===== config.mk =====
export PLATFORM = ihp-sg13g2
export DESIGN_NAME = mem_access_arbiter
export DESIGN_NICKNAME = d
export VERILOG_FILES = /design/src/rtl/mem_access_arbiter.sv
export SDC_FILE = /design/constraint.sdc
export NUM_CORES = 1
export LEC_CHECK = 0
export BUFFER_PORTS_ARGS = -buffer_cell sg13g2_buf_2
export CAP_MARGIN = 20
export CORE_MARGIN = 20
export CORE_UTILIZATION = 50
export CTS_CLUSTER_SIZE = 5
export DETAILED_ROUTE_END_ITERATION = 7
export HOLD_SLACK_MARGIN = 0.02
export PLACE_DENSITY = 0.8
export SLEW_MARGIN = 15
export SYNTH_ARGS = -nofsm -noshare
export SYNTH_HDL_FRONTEND = slang
export SYNTH_SLANG_ARGS = --single-unit

===== constraint.sdc =====
create_clock -name main_clk -period 1.45 [get_ports main_clk]
set_input_delay 0.145 -clock main_clk [delete_from_list [all_inputs] [get_ports main_clk]]
set_output_delay 0.145 -clock main_clk [all_outputs]
set_load 0.05 [all_outputs]

===== src/rtl/mem_access_arbiter.sv =====
// Arbitrates a single-port synchronous memory between a CPU port and a host port,
// and runs a whole-memory clear sweep. Optional build macro: ROUND_ROBIN_EN.
module mem_access_arbiter #(
  parameter int unsigned ADDR_W     = 12,
  parameter int unsigned DATA_W     = 32,
  parameter int unsigned MEM_RD_LAT = 1
) (
  input  logic              main_clk,
  input  logic              reset,
  input  logic              cpu_en,
  input  logic              cpu_req,
  input  logic              cpu_we,
  input  logic [ADDR_W-1:0] cpu_addr,
  input  logic [DATA_W-1:0] cpu_wdata,
  output logic              cpu_ack,
  output logic [DATA_W-1:0] cpu_rdata,
  output logic              cpu_stall,
  input  logic              host_req,
  input  logic              host_we,
  input  logic [ADDR_W-1:0] host_addr,
  input  logic [DATA_W-1:0] host_wdata,
  output logic              host_ack,
  output logic [DATA_W-1:0] host_rdata,
  input  logic              clr_req,
  output logic              clr_busy,
  output logic              clr_done,
  output logic              mem_en,
  output logic              mem_we,
  output logic [ADDR_W-1:0] mem_addr,
  output logic [DATA_W-1:0] mem_wdata,
  input  logic [DATA_W-1:0] mem_rdata
);

  localparam int unsigned CNT_W = ADDR_W + 1;
  localparam int unsigned LAT_W = 3;
  localparam logic [CNT_W-1:0] DEPTH   = CNT_W'(2 ** ADDR_W);
  localparam logic [LAT_W-1:0] RD_LAST = LAT_W'(MEM_RD_LAT - 1);

  typedef enum logic [1:0] {IDLE, ACCESS, WAIT_RD, CLEAR} state_t;
  typedef enum logic [1:0] {OWN_NONE, OWN_CPU, OWN_HOST} owner_t;

  state_t           state;
  owner_t           owner;
  logic             clr_pending;
  logic [CNT_W-1:0] clr_cnt;
  logic [LAT_W-1:0] rd_cnt;
  logic             cpu_cand;
  logic             host_cand;
  logic             pick_cpu;
  logic             pick_host;

`ifdef ROUND_ROBIN_EN
  // Set when the host won the most recent tie; resets to host so the CPU wins the first tie.
  logic             last_host;
`endif

  // A port whose ack is showing this cycle still holds its old request; ignore it.
  always_comb begin
    cpu_cand  = cpu_en && cpu_req && !cpu_ack;
    host_cand = host_req && !host_ack;
    pick_cpu  = cpu_cand;
    pick_host = host_cand && !cpu_cand;
`ifdef ROUND_ROBIN_EN
    if (cpu_cand && host_cand) begin
      pick_cpu  = last_host;
      pick_host = !last_host;
    end
`endif
  end

  assign cpu_stall = cpu_req && !cpu_ack;

  always_ff @(posedge main_clk) begin
    if (reset) begin
      state       <= IDLE;
      owner       <= OWN_NONE;
      clr_pending <= 1'b0;
      clr_cnt     <= '0;
      rd_cnt      <= '0;
      cpu_ack     <= 1'b0;
      host_ack    <= 1'b0;
      cpu_rdata   <= '0;
      host_rdata  <= '0;
      clr_busy    <= 1'b0;
      clr_done    <= 1'b0;
      mem_en      <= 1'b0;
      mem_we      <= 1'b0;
      mem_addr    <= '0;
      mem_wdata   <= '0;
`ifdef ROUND_ROBIN_EN
      last_host   <= 1'b1;
`endif
    end else begin
      cpu_ack  <= 1'b0;
      host_ack <= 1'b0;
      clr_done <= 1'b0;
      if (clr_req) clr_pending <= 1'b1;

      case (state)
        IDLE: begin
          if (clr_pending) begin
            // A clr_req seen in this same cycle queues a further sweep.
            clr_pending <= clr_req;
            state       <= CLEAR;
            owner       <= OWN_NONE;
            clr_busy    <= 1'b1;
            clr_cnt     <= CNT_W'(1);
            mem_en      <= 1'b1;
            mem_we      <= 1'b1;
            mem_addr    <= '0;
            mem_wdata   <= '0;
          end else if (pick_cpu || pick_host) begin
            state     <= ACCESS;
            mem_en    <= 1'b1;
            owner     <= pick_cpu ? OWN_CPU : OWN_HOST;
            mem_we    <= pick_cpu ? cpu_we : host_we;
            mem_addr  <= pick_cpu ? cpu_addr : host_addr;
            mem_wdata <= pick_cpu ? cpu_wdata : host_wdata;
            // Writes complete in the ACCESS cycle itself.
            if (pick_cpu && cpu_we) cpu_ack <= 1'b1;
            if (pick_host && host_we) host_ack <= 1'b1;
`ifdef ROUND_ROBIN_EN
            if (cpu_cand && host_cand) last_host <= pick_host;
`endif
          end
        end

        ACCESS: begin
          mem_en <= 1'b0;
          mem_we <= 1'b0;
          if (mem_we) begin
            state <= IDLE;
            owner <= OWN_NONE;
          end else begin
            state  <= WAIT_RD;
            rd_cnt <= RD_LAST;
          end
        end

        WAIT_RD: begin
          if (rd_cnt == '0) begin
            if (owner == OWN_CPU) begin
              cpu_rdata <= mem_rdata;
              cpu_ack   <= 1'b1;
            end else begin
              host_rdata <= mem_rdata;
              host_ack   <= 1'b1;
            end
            state <= IDLE;
            owner <= OWN_NONE;
          end else begin
            rd_cnt <= rd_cnt - LAT_W'(1);
          end
        end

        CLEAR: begin
          // clr_cnt runs one ahead of mem_addr; reaching DEPTH means the last word is on the bus.
          if (clr_cnt == DEPTH) begin
            state    <= IDLE;
            clr_busy <= 1'b0;
            clr_done <= 1'b1;
            mem_en   <= 1'b0;
            mem_we   <= 1'b0;
          end else begin
            mem_addr <= clr_cnt[ADDR_W-1:0];
            clr_cnt  <= clr_cnt + CNT_W'(1);
          end
        end

        default: begin
          state <= IDLE;
          owner <= OWN_NONE;
        end
      endcase
    end
  end

endmodule


After elaboration in Yosys (flattened, before gate mapping)
Cells that the tools add are included.
{ "op_classes": {"n_addsub": 2, "eq_ne": 13, "mux": 51, "n_bitwise": 2, "reduce_logical": 29} }
{ "ops": {"columns": ["operator", "n"], "rows": [
  ["2-to-1 mux 32 bit", 3],
  ["2-to-1 mux 12 bit", 4],
  ["2-to-1 mux 13 bit", 2],
  ["case mux 13 bit (2 select lines)", 1],
  ["case mux 12 bit (2 select lines)", 1],
  ["AND reduction 3 bit", 8],
  ["2-to-1 mux 1 bit", 21],
  ["2-to-1 mux 2 bit", 9],
  ["!= test 2 bit, second input constant", 7],
  ["adder 13 x 1 -> 13 bit, second input constant", 1],
  ["equality test 13 bit, second input constant", 1],
  ["case mux 2 bit (4 select lines)", 1],
  ["logical AND 1 bit", 7],
  ["2-to-1 mux 3 bit", 2],
  ["case mux 1 bit (2 select lines)", 3],
  ["case mux 1 bit (3 select lines)", 2],
  ["case mux 2 bit (3 select lines)", 1],
  ["case mux 3 bit (2 select lines)", 1],
  ["nonzero test 2 bit", 3],
  ["nonzero test 3 bit", 2],
  ["equality test 2 x 1 -> 1 bit, second input constant", 2],
  ["equality test 2 bit, second input constant", 2],
  ["AND reduction 4 bit", 1],
  ["zero test 1 bit", 3],
  ["8 further kinds", 9]
]} }
{ "word_totals": {"ff_bits": 135, "output_inout_bits": 115, "word_cells": 112} }

Logic depth before layout (Yosys ltp)
Gate-level depths: netlist of run 1.
{ "depth": {"word_depth": 9, "mapped_depth": 8, "ltp_nobuf": 5} }

Worst setup path after synthesis of run 1
Ideal clock, no wire load.
{ "synth_path": {"path_type": "reg-to-reg", "start": "register cpu_ack", "end": "register mem_addr[10]", "setup_time_ps": 131, "arrival_time_ps": 1201, "required_ps": 1319, "setup_slack_ps": 118, "path_stages_with_launch": 7, "period_less_slack_ps": 1332, "cell_sequence": "dfrbpq_1 nand3b_1 buf_2 buf_1 mux2_1 a221oi_1 nor3_2"} }
{ "synth_between": {"elab_chain_cells": 7, "elab_cells_between_ends": 11, "classes_between": "eq/ne (1); mux (4); reduce/logical (6)"} }
{ "synth_rtl": {"columns": ["item", "line_no", "source"], "rows": [
  ["from (decl)", "15", "output logic cpu_ack,"],
  ["from (signal assigned)", "80", "cpu_ack <= 1'b0;"],
  ["from (signal assigned)", "94", "cpu_ack <= 1'b0;"],
  ["from (signal assigned)", "120", "if (pick_cpu && cpu_we) cpu_ack <= 1'b1;"],
  ["zero test 1 bit (*)", "59", "cpu_cand = cpu_en && cpu_req && !cpu_ack;"],
  ["logical AND 1 bit (*)", "59", null],
  ["zero test 1 bit", "62", "pick_host = host_cand && !cpu_cand;"],
  ["logical AND 1 bit", "62", null],
  ["logical OR 1 bit", "112", "end else if (pick_cpu || pick_host) begin"],
  ["!= test 3 bit (no source line)", null, null],
  ["AND reduction 3 bit (no source line)", null, null],
  ["to (signal assigned)", "117", "mem_addr <= pick_cpu ? cpu_addr : host_addr;"],
  ["to (signal assigned)", "165", "mem_addr <= clr_cnt[ADDR_W-1:0];"],
  ["to (decl)", "29", "output logic [ADDR_W-1:0] mem_addr,"]
]} }
Mark *: on every way between the ends. The rest lies on a longest branch, timed or not. The select of a mux whose other input is x is not followed.
A chain may end at the register's enable or synchronous reset.

Worst setup path in the final report of run 1
{ "layout_path": {"start": "register cpu_ack", "end": "register mem_wdata[21]"} }
{ "layout_between": {"elab_chain_cells": 7, "elab_cells_between_ends": 10, "classes_between": "mux (3); reduce/logical (7)"} }
{ "layout_rtl": {"columns": ["item", "line_no", "source"], "rows": [
  ["zero test 1 bit (*)", "59", null],
  ["logical AND 1 bit (*)", "59", null],
  ["zero test 1 bit", "62", null],
  ["logical AND 1 bit", "62", null],
  ["logical OR 1 bit", "112", null],
  ["nonzero test 2 bit (no source line)", null, null],
  ["AND reduction 2 bit (no source line)", null, null],
  ["to (signal assigned)", "118", "mem_wdata <= pick_cpu ? cpu_wdata : host_wdata;"],
  ["to (decl)", "30", "output logic [DATA_W-1:0] mem_wdata,"]
]} }
Marked as above.

==> qor.yml, run 1 <==
placed_design:
  numPortBuffers: 242
  place.gp.congestion: 0.612
  pre_cts_ws_ns: 0.0720
  postPlaceCellArea_um2: 15500
  hpwl_um: 23700
route:
  postRouteWirelength_um: 32100
  metal3WireLength_um: 13300
  drc: 0
  drt_iter0_markers: 405
  first_pass_iters: 4
  wl_metal4_um: 1030
  ant_nets: 0
  dr_total_vias: 6607
  vias_per_cell: 5.50
  wl_metal2_um: 17800
  wire_per_inst_um: 26.8
  top_layer: "Metal4"
logic_synthesis:
  netlist-cell-type-count: 31
  ys_ff_latch: 135
  yosys.area.top_type: "dfrbpq_1"
  yosys_warnings: 1
  syn_area_um2: 12200
  seq_area_frac_synth: 0.541
  avgSynthCellArea_um2: 17.3
  synthCells: 706
  synth.top_cells.by_area: "dfrbpq_1, nand2_1, a21oi_1"
  synth_top_area_frac: 0.541
worst_setup_path:
  path_class: "flip-flop to flip-flop"
  critPathCaptureType: "flip-flop"
  cp_slowest_stage_delay_ns: 0.24
  crit_buf_inv: 2
  cp_max_fo: 8
  reg2reg_slack_ns: 0.04
  cp_cell_sequence: "nand3b_1 > buf_2 > buf_1 > mux2_1 > nand4_1 > a21oi_1"
  start_kind: "flip-flop"
  critPathSlowestCell: "nand3b_1"
  crit_arrival_ns: 1.64
  cp.required_ns: 1.68
  crit_family: "buffers and inverters"
job:
  maxCapViolCount: 0
timing:
  drv_slew: 0
  relSlewSlack: 0.873
  setup_ws_ns: 0.0354
  whs_ns: 0.0679
  fin_crit_sh: 0.976
  setup_viol: 0
  drv_fanout: 1
  fin_skew_ns: 0.00962
  hold_viol_final: 0
  fmax_mhz: 707
  tightest_slew_ns: 0.319
  period_needed_ns: 1.41
pwr:
  power.density_nw_per_um2: 671
  p_clk_frac: 0.394
  vdd_drop_max_v: 0.00892
  p_leak_uw: 0.503
  intPower_uw: 9300
  p_sw_uw: 2540
  pwr-share-seq: 0.464
  power_frac_comb: 0.143
  swShare: 0.215
hold_path:
  hp-class: "primary input to flip-flop"
layout:
  fill_cells: 1044
  drive_gt1_frac: 0.280
  antenna_cells: 0
  area.growth.synth_to_final_pct: 44.4
  layout.nets: 1324
  final_util: 0.749
  stdcell_area_um2: 17700
clocking:
  root_buffer: "buf_8"
  cts_tree: "built"
  cts_sinks: 135
  clk_latency_ns: 0.37
  cts_buffers: 49
  htree_levels: 5
  clock_path_buffers: 3
  cts.clk_slew.worst_paths_ns: 0.02
grt:
  grt_antenna_before_repair: 0
  grt_use_total: 0.109
  grt_overflow: 0
  grt_pass1_wl_um: 47900
  grt_pass1_vias: 6675
  grt_max_degree: 17
die:
  start_util: 0.518
  die_x_um: 196
  ios: 243
  die_area_um2: 38600
  die_h_um: 196
  core-area_um2: 23600
  num_rows: 40
  n_tap_cell: 0
run_status:
  status: "complete, but fails checks"
  failed_checks: "max-fanout violations"
==> flip-flops by register name, indices dropped and copies added (netlist names) <==
register / count
cpu_rdata: 32
state: 2
host_ack: 1
clr_pending: 1
clr_busy: 1
mem_addr: 12
mem_wdata: 32
cpu_ack: 1
mem_we: 1
mem_en: 1
rd_cnt: 3
clr_cnt: 13
host_rdata: 32
clr_done: 1
owner: 2
==> cell usage in the layout (no fill, tap or decap) <==
| master | count |
|---|---|
| nand4_1 | 36 |
| or3_1 | 2 |
| a21oi_1 | 113 |
| and2_1 | 7 |
| nand3b_1 | 4 |
| xnor2_1 | 4 |
| buf_2 | 255 |
| nor2b_1 | 11 |
| nand3_1 | 8 |
| nand2_1 | 168 |
| o21ai_1 | 6 |
| a22oi_1 | 5 |
| or2_1 | 4 |
| nor3_2 | 14 |
| nor2_1 | 19 |
| mux2_1 | 45 |
| xor2_1 | 3 |
| buf_4 | 5 |
| a221oi_1 | 13 |
| or2_2 | 1 |
| buf_16 | 16 |
| buf_8 | 36 |
| inv_1 | 15 |
| a21o_1 | 2 |
| nor2b_2 | 7 |
| buf_1 | 72 |
| dfrbpq_1 | 135 |
| nor4_1 | 4 |
| nand2b_1 | 9 |
| dlygate4sd3_1 | 35 |
| nand2_2 | 2 |
| tiehi | 135 |
| nor3_1 | 10 |
==> timing repair <==
item / CTS / global route
setup endpoints to repair: 0 / 52
hold buffers: 35 / 0
resized for setup: 0 / 6
setup buffers: 0 / 5
hold endpoints to repair: 67 / 0
==> per-stage QoR <==
step | std cells | power, µW | setup TNS, ns
2_1_floorplan | 840 | 6620 | 0
3_3_place_gp | 1105 | 7080 | 0
3_5_place_dp | 1105 | 7110 | 0
4_1_cts | 1196 | 11800 | 0
5_1_grt | 1201 | 12200 | -0.0103
6_report | 1201 | 11800 | 0
==> power groups by stage <==
stage | combinational (µW) | clock, µW | sequential (µW)
finish | 1690 | 4660 | 5490
global route | 1810 | 4880 | 5510
CTS | 1650 | 4660 | 5490
detailed placement | 1590 | 0 | 5530
global placement | 1570 | 0 | 5520
floorplan | 740 | 0 | 5880
==> cells in the mapped netlist, drive strengths merged <==
master,instances
xor2,3
and2,7
nand2b,9
or2,5
nand3b,4
dfrbpq,135
nor2b,18
xnor2,4
a21oi,113
nand4,36
inv,8
tiehi,1
mux2,45
or3,2
buf,65
nand3,8
a21o,2
a221oi,13
nor2,19
nand2,170
nor4,4
o21ai,6
a22oi,5
nor3,24
==> final timing paths <==
check,start,endpoint,depth (start not counted)
max reg2reg,cpu_ack,mem_wdata[21],6
max,cpu_ack,mem_wdata[21],6
min reg2reg,cpu_rdata[0],cpu_rdata[0],2
min,reset,clr_cnt[12],3
==> cells by family (layout without fill, tap and decap cells) <==
kind of cell,count (synthesis),in the layout,synth area share
other,1,135,0.000594
AOI/OAI and AO/OA,139,139,0.110
xor gates and xnor gates,7,7,0.00831
DFF,135,135,0.541
buffers and inverters,73,434,0.0564
and+or+nand+nor,306,306,0.217
muxes,45,45,0.0668
==> final cells by class <==
| type | instances | area, µm² | share of cell area |
|---|---|---|---|
| clock inverters | 7 | 38.1 | 0.00216 |
| flip-flops and latches | 135 | 6610 | 0.374 |
| clock buffers | 49 | 1500 | 0.0852 |
| multi-input cells | 497 | 4930 | 0.279 |
| repair buffers | 370 | 3550 | 0.201 |
| tie cells | 135 | 980 | 0.0555 |
| inverters | 8 | 43.5 | 0.00247 |
==> worst reg2reg max path, stage delays in order (launching register included) <==
cell      delay [ns]
dfrbpq_1        0.21
nand3b_1        0.24
buf_2           0.20
buf_1           0.19
mux2_1          0.18
nand4_1         0.13
a21oi_1         0.12
==> layer usage <==
| layer | GRT usage | vias up |
|---|---|---|
| Metal1 | - | 3402 |
| Metal2 | 0.286 | 3028 |
| Metal3 | 0.161 | 177 |
| Metal4 | 0.00333 | 0 |
| Metal5 | 0 | - |
No activity file was read; power rests on OpenSTA's default activity.
==> inputs of run 2 (changes only) <==
--- a/config.mk
+++ b/config.mk
@@ -9,6 +9,7 @@
 export CAP_MARGIN = 20
 export CORE_MARGIN = 20
 export CORE_UTILIZATION = 50
+export CTS_BUF_LIST = sg13g2_buf_2
 export CTS_CLUSTER_SIZE = 5
 export DETAILED_ROUTE_END_ITERATION = 7
 export HOLD_SLACK_MARGIN = 0.02
==> constraint.sdc (replaced) <==
create_clock -name main_clk -period 1.8 [get_ports main_clk]
set_input_delay 0.18 -clock main_clk [delete_from_list [all_inputs] [get_ports main_clk]]
set_output_delay 0.18 -clock main_clk [all_outputs]
set_load 0.05 [all_outputs]
==> qor.yml, run 2 (same netlist as run 1, synthesis figures left out) <==
route:
  dr_total_vias: 6617  # was 6607
  drc: 0  # unchanged
  metal3WireLength_um: 13400  # was 13300 µm
  ant_nets: 0  # unchanged
  first_pass_iters: 4  # unchanged
  drt_iter0_markers: 396  # was 405
  wire_per_inst_um: 25.7  # was 26.8 µm
  wl_metal2_um: 17000  # was 17800 µm
  postRouteWirelength_um: 31500  # was 32100 µm
  vias_per_cell: 5.40  # was 5.50
  wl_metal4_um: 1180  # was 1030 µm
timing:
  setup_viol: 0  # unchanged
  relSlewSlack: 0.858  # was 0.873
  drv_slew: 0  # unchanged
  fin_crit_sh: 0.988  # was 0.976
  drv_fanout: 1  # unchanged
  whs_ns: 0.0544  # was 0.0679 ns
  tightest_slew_ns: 0.356  # was 0.319 ns
  fin_tns_setup_ns: 0  # unchanged
  fmax_mhz: 562  # was 707 MHz
  hold_viol_final: 0  # unchanged
  period_needed_ns: 1.78  # was 1.41 ns
  fin_skew_ns: 0.0167  # was 0.00962 ns
run_status:
  failed_checks: "max-fanout violations"  # unchanged
  status: "complete, but fails checks"  # unchanged
layout:
  reg_top3: "cpu_rdata: 32 flops, host_rdata: 32 flops, mem_wdata: 32 flops"  # unchanged
  fill_cells: 1081  # was 1044
  multi_input_area_um2: 4920  # was 4930 µm²
  final_common_cell: "buf_2"  # unchanged
  seq_area_um2: 6610  # unchanged
  layout.nets: 1349  # was 1324
  drive_gt1_frac: 0.259  # was 0.280
  area.growth.synth_to_final_pct: 38.5  # was 44.4%
  most-common-layout-cells: "buf_2, nand2_1, dfrbpq_1, tiehi, a21oi_1"  # unchanged
  antenna_cells: 0  # unchanged
die:
  ios: 243  # unchanged
  die_h_um: 196  # unchanged
  num_rows: 40  # unchanged
  die_x_um: 196  # unchanged
  core-area_um2: 23600  # unchanged
  start_util: 0.518  # unchanged
  n_tap_cell: 0  # unchanged
  die_area_um2: 38600  # unchanged
placed_design:
  numPortBuffers: 242  # unchanged
  hpwl_um: 23700  # about the same
  place.gp.congestion: 0.613  # was 0.612
worst_setup_path:
  crit_arrival_ns: 2.10  # was 1.64 ns
  crit_path_frequent_cell: "buf_2"
  start_kind: "flip-flop"  # unchanged
  cp_slowest_stage_delay_ns: 0.40  # was 0.24 ns
  path_class: "flip-flop to flip-flop"  # unchanged
  critPathCaptureType: "flip-flop"  # unchanged
  cp.required_ns: 2.12  # was 1.68 ns
  critPathSlowestCell: "dlygate4sd3_1"  # was nand3b_1
  cp_max_fo: 7  # was 8
  cp_cell_sequence: "nand3b_1 > buf_2 > buf_2 > buf_1 > mux2_1 > dlygate4sd3_1 > nand4_1 > a21oi_1"  # was nand3b_1 > buf_2 > buf_1 > mux2_1 > nand4_1 > a21oi_1
clocking:
  clock_path_buffers: 3  # unchanged
  cts_resized: 0  # unchanged
  post-cts-setup-buffer-count: 0  # unchanged
  cts_sinks: 135  # unchanged
  root_buffer: "buf_2"  # was buf_8
  postCtsHoldBufs: 35  # unchanged
  htree_levels: 5  # unchanged
  cts_tree: "built"  # unchanged
  clk_latency_ns: 0.44  # was 0.37 ns
  cts_buffers: 49  # unchanged
  cts.clk_slew.worst_paths_ns: 0.06  # was 0.02 ns
grt:
  grt_max_degree: 17  # unchanged
  grt_overflow: 0  # unchanged
  grt_pass1_wl_um: 45100  # was 47900 µm
  grt_use_total: 0.102  # was 0.109
  grt_antenna_before_repair: 0  # unchanged
  grt_pass1_vias: 6534  # was 6675
pwr:
  vdd_drop_max_v: 0.00654  # was 0.00892 V
  p_leak_uw: 0.519  # was 0.503 µW
  power.density_nw_per_um2: 418  # was 671 nW/µm²
  power.total_uw: 7080  # was 11800 µW
hold_path:
  hp-class: "primary input to flip-flop"  # unchanged
job:
  maxCapViolCount: 0  # unchanged
run 2: changes by cell type in the layout (fill, tap and decap cells not counted), moves of 5 or more:
cell / before / now
buf_1: 72 / 85
buf_4: 5 / 0
dlygate4sd3_1: 35 / 63
buf_2: 255 / 295
buf_8: 36 / 1
buf_16: 16 / 0
run 2: power breakdown:
part | internal [µW] | total, µW | switching [µW]
clock | 546 | 1310 | 759
sequential | 4310 | 4380 | 72.9
combinational | 525 | 1390 | 862
total | 5380 | 7080 | 1690
run 2: area by class of cell:
class | instances | area share
Inverter | 8 | 0.00257
Tie cell | 135 | 0.0579
Clock buffer | 49 | 0.0262
Timing Repair Buffer | 395 | 0.230
Multi-Input combinational cell | 497 | 0.290
Sequential cell | 135 | 0.391
Clock inverter | 7 | 0.00225
run 2: per-layer routing:
layer / vias to the layer above / track usage / share of wire
Metal1: 3432 / - / -
Metal2: 3014 / 0.260 / 0.54
Metal3: 171 / 0.157 / 0.42
Metal4: 0 / 0.00138 / 0.037
Metal5: - / 0 / 0
run 2: final timing paths:
path,from,endpoint,slack (ns),cells past startpoint
setup / recovery,cpu_ack,mem_wdata[4],0.02,8
hold / removal,cpu_wdata[14],mem_wdata[14],0.05,4
setup reg to reg,cpu_ack,mem_wdata[4],0.02,8
hold reg to reg,cpu_rdata[19],cpu_rdata[19],0.30,2
run 2: worst max-delay path: cells and delay by family (launching register included):
kind                   cells  cell delay (ns)
buffers and inverters      4             0.86
AND/OR/NAND/NOR            2             0.32
flip-flops                 1             0.20
multiplexers               1             0.19
AO/OA/AOI/OAI              1             0.10
run 2: through the flow:
stage          area [µm²]  utilization  cells  setup WS, ns
6_report            16900        0.718   1226        0.0222
5_1_grt             16900        0.718   1226       -0.0550
3_3_place_gp        15400        0.654   1107         0.365
4_1_cts             16500        0.699   1198         0.312
3_5_place_dp        15400        0.654   1107         0.327
2_1_floorplan       13200            -    840         0.468
==> inputs of run 3 (changes only) <==
--- a/config.mk
+++ b/config.mk
@@ -8,7 +8,7 @@
 export BUFFER_PORTS_ARGS = -buffer_cell sg13g2_buf_2
 export CAP_MARGIN = 20
 export CORE_MARGIN = 20
-export CORE_UTILIZATION = 50
+export CORE_UTILIZATION = 48
 export CTS_BUF_LIST = sg13g2_buf_2
 export CTS_CLUSTER_SIZE = 5
 export DETAILED_ROUTE_END_ITERATION = 7
==> constraint.sdc (replaced) <==
create_clock -name main_clk -period 1.5 [get_ports main_clk]
set_input_delay 0.15 -clock main_clk [delete_from_list [all_inputs] [get_ports main_clk]]
set_output_delay 0.15 -clock main_clk [all_outputs]
set_load 0.1 [all_outputs]
==> qor.yml, run 3 (same netlist as run 1, synthesis figures left out) <==
worst_setup_path:
  reg2reg_depth: 6  # was 8
  cp_max_fo: 8  # was 7
  start_kind: "flip-flop"  # unchanged
  crit_buf_inv: 1  # was 4
  crit_arrival_ns: 1.74  # was 2.10 ns
  path_class: "flip-flop to flip-flop"  # unchanged
  critPathSlowestCell: "and2_2"  # was dlygate4sd3_1
  critPathCaptureType: "flip-flop"  # unchanged
  cp.required_ns: 1.80  # was 2.12 ns
  cp_slowest_stage_delay_ns: 0.24  # was 0.40 ns
  cp_cell_sequence: "nand2b_1 > nor3_1 > and2_2 > buf_1 > nand2_1 > a21oi_1"  # was nand3b_1 > buf_2 > buf_2 > buf_1 > mux2_1 > dlygate4sd3_1 > nand4_1 > a21oi_1
  path_depth: 6  # was 8
  crit_family: "simple AND/OR/NAND/NOR gates"  # was buffers and inverters
clocking:
  cts_tree: "built"  # unchanged
  root_buffer: "buf_2"  # unchanged
  htree_levels: 5  # unchanged
  clock_path_buffers: 3  # unchanged
  cts.clk_slew.worst_paths_ns: 0.06  # about the same
  clk_latency_ns: 0.45  # was 0.44 ns
  cts_buffers: 49  # unchanged
  cts_sinks: 135  # unchanged
timing:
  setup_viol: 0  # unchanged
  fmax_mhz: 694  # was 562 MHz
  tightest_slew_ns: 0.319  # was 0.356 ns
  relSlewSlack: 0.873  # was 0.858
  fin_skew_ns: 0.0218  # was 0.0167 ns
  drv_fanout: 1  # unchanged
  hold_viol_final: 0  # unchanged
  period_needed_ns: 1.44  # was 1.78 ns
  drv_slew: 0  # unchanged
  fin_crit_sh: 0.961  # was 0.988
layout:
  antenna_cells: 0  # unchanged
  final_util: 0.726  # was 0.718
  stdcell_area_um2: 17900  # was 16900 µm²
  drive_gt1_frac: 0.257  # was 0.259
  layout.nets: 1408  # was 1349
  final_common_cell: "buf_2"  # unchanged
  area.growth.synth_to_final_pct: 46.7  # was 38.5%
  reg_top3: "cpu_rdata: 32 flops, host_rdata: 32 flops, mem_wdata: 32 flops"  # unchanged
  fill_cells: 1085  # was 1081
  most-common-layout-cells: "buf_2, nand2_1, tiehi"  # was buf_2, nand2_1, dfrbpq_1, tiehi, a21oi_1
run_status:
  failed_checks: "max-fanout violations"  # unchanged
  status: "complete, but fails checks"  # unchanged
route:
  wire_per_inst_um: 28.2  # was 25.7 µm
  drt_iter0_markers: 565  # was 396
  dr_total_vias: 7206  # was 6617
  ant_nets: 0  # unchanged
  vias_per_cell: 5.60  # was 5.40
  postRouteWirelength_um: 36300  # was 31500 µm
  drc: 0  # unchanged
  first_pass_iters: 4  # unchanged
placed_design:
  numPortBuffers: 242  # unchanged
  postPlaceCellArea_um2: 15500  # was 15400 µm²
  hpwl_um: 23900  # was 23700 µm
  place.gp.congestion: 0.561  # was 0.613
pwr:
  p_leak_uw: 0.558  # was 0.519 µW
  power.density_nw_per_um2: 508  # was 418 nW/µm²
  vdd_drop_max_v: 0.0107  # was 0.00654 V
grt:
  grt_max_degree: 17  # unchanged
  grt_use_total: 0.114  # was 0.102
  grt_antenna_before_repair: 0  # unchanged
  grt_overflow: 0  # unchanged
  grt_pass1_wl_um: 51100  # was 45100 µm
  grt_pass1_vias: 7025  # was 6534
die:
  die_h_um: 200  # was 196 µm
  die_x_um: 200  # was 196 µm
  ios: 243  # unchanged
  start_util: 0.495  # was 0.518
  n_tap_cell: 0  # unchanged
  num_rows: 41  # was 40
  die_area_um2: 39800  # was 38600 µm²
  core-area_um2: 24700  # was 23600 µm²
hold_path:
  hold_depth: 4  # unchanged
  hp-class: "primary input to flip-flop"  # unchanged
job:
  maxCapViolCount: 0  # unchanged
==> run 3: final timing paths <==
kind,start,to,slack (ns)
worst min register to register,cpu_rdata[7],cpu_rdata[7],0.30
worst min-delay path,host_addr[4],mem_addr[4],0.07
worst max-delay path,state[0],cpu_rdata[23],0.06
worst max register to register,state[0],cpu_rdata[23],0.06
==> run 3: stage by stage <==
step                instances  TNS [ns]  hold WS [ns]  setup slack, ns  total power, µW
CTS                      1257         0        0.0204            0.112             8980
global route             1286   -0.0512        0.0265          -0.0507             9420
floorplan                 840         0         0.245            0.128             6810
finish                   1286         0        0.0689           0.0582             9110
detailed placement       1109         0         0.285            0.123             7300
global placement         1109         0         0.279            0.104             7270
==> run 3: layout make-up <==
cell class | instances | area, µm² | share of cell area
repair buffers | 454 | 4880 | 0.272
flip-flops and latches | 135 | 6620 | 0.369
tie cells | 135 | 980 | 0.0546
clock inverters | 7 | 38.1 | 0.00212
clock buffers | 50 | 454 | 0.0253
multi-input cells | 497 | 4930 | 0.275
inverters | 8 | 43.5 | 0.00243
==> run 3: worst register-to-register path, stage by stage, from the launching register on <==
cell and delay [ns]:
dfrbpq_1 0.22, nand2b_1 0.15, nor3_1 0.22, and2_2 0.24, buf_1 0.21, nand2_1 0.12
a21oi_1 0.14
==> run 3: power breakdown <==
part           switching [µW]  internal [µW]
registers                 101           5170
clock network             962            669
logic                    1480            727
total                    2550           6560
==> run 3: layer usage <==
layer   up-vias  global-route usage  wire (µm)
Metal1     3543                   -          -
Metal2     3379               0.301      19900
Metal3      276               0.163      14600
Metal4        8             0.00797       1800
Metal5        -                   0         42
==> run 3: what timing repair did <==
action                     CTS  global route
resized for setup            0             4
hold endpoints to repair    99            15
setup endpoints to repair    0            15
hold buffers                91            28
setup buffers                0             1
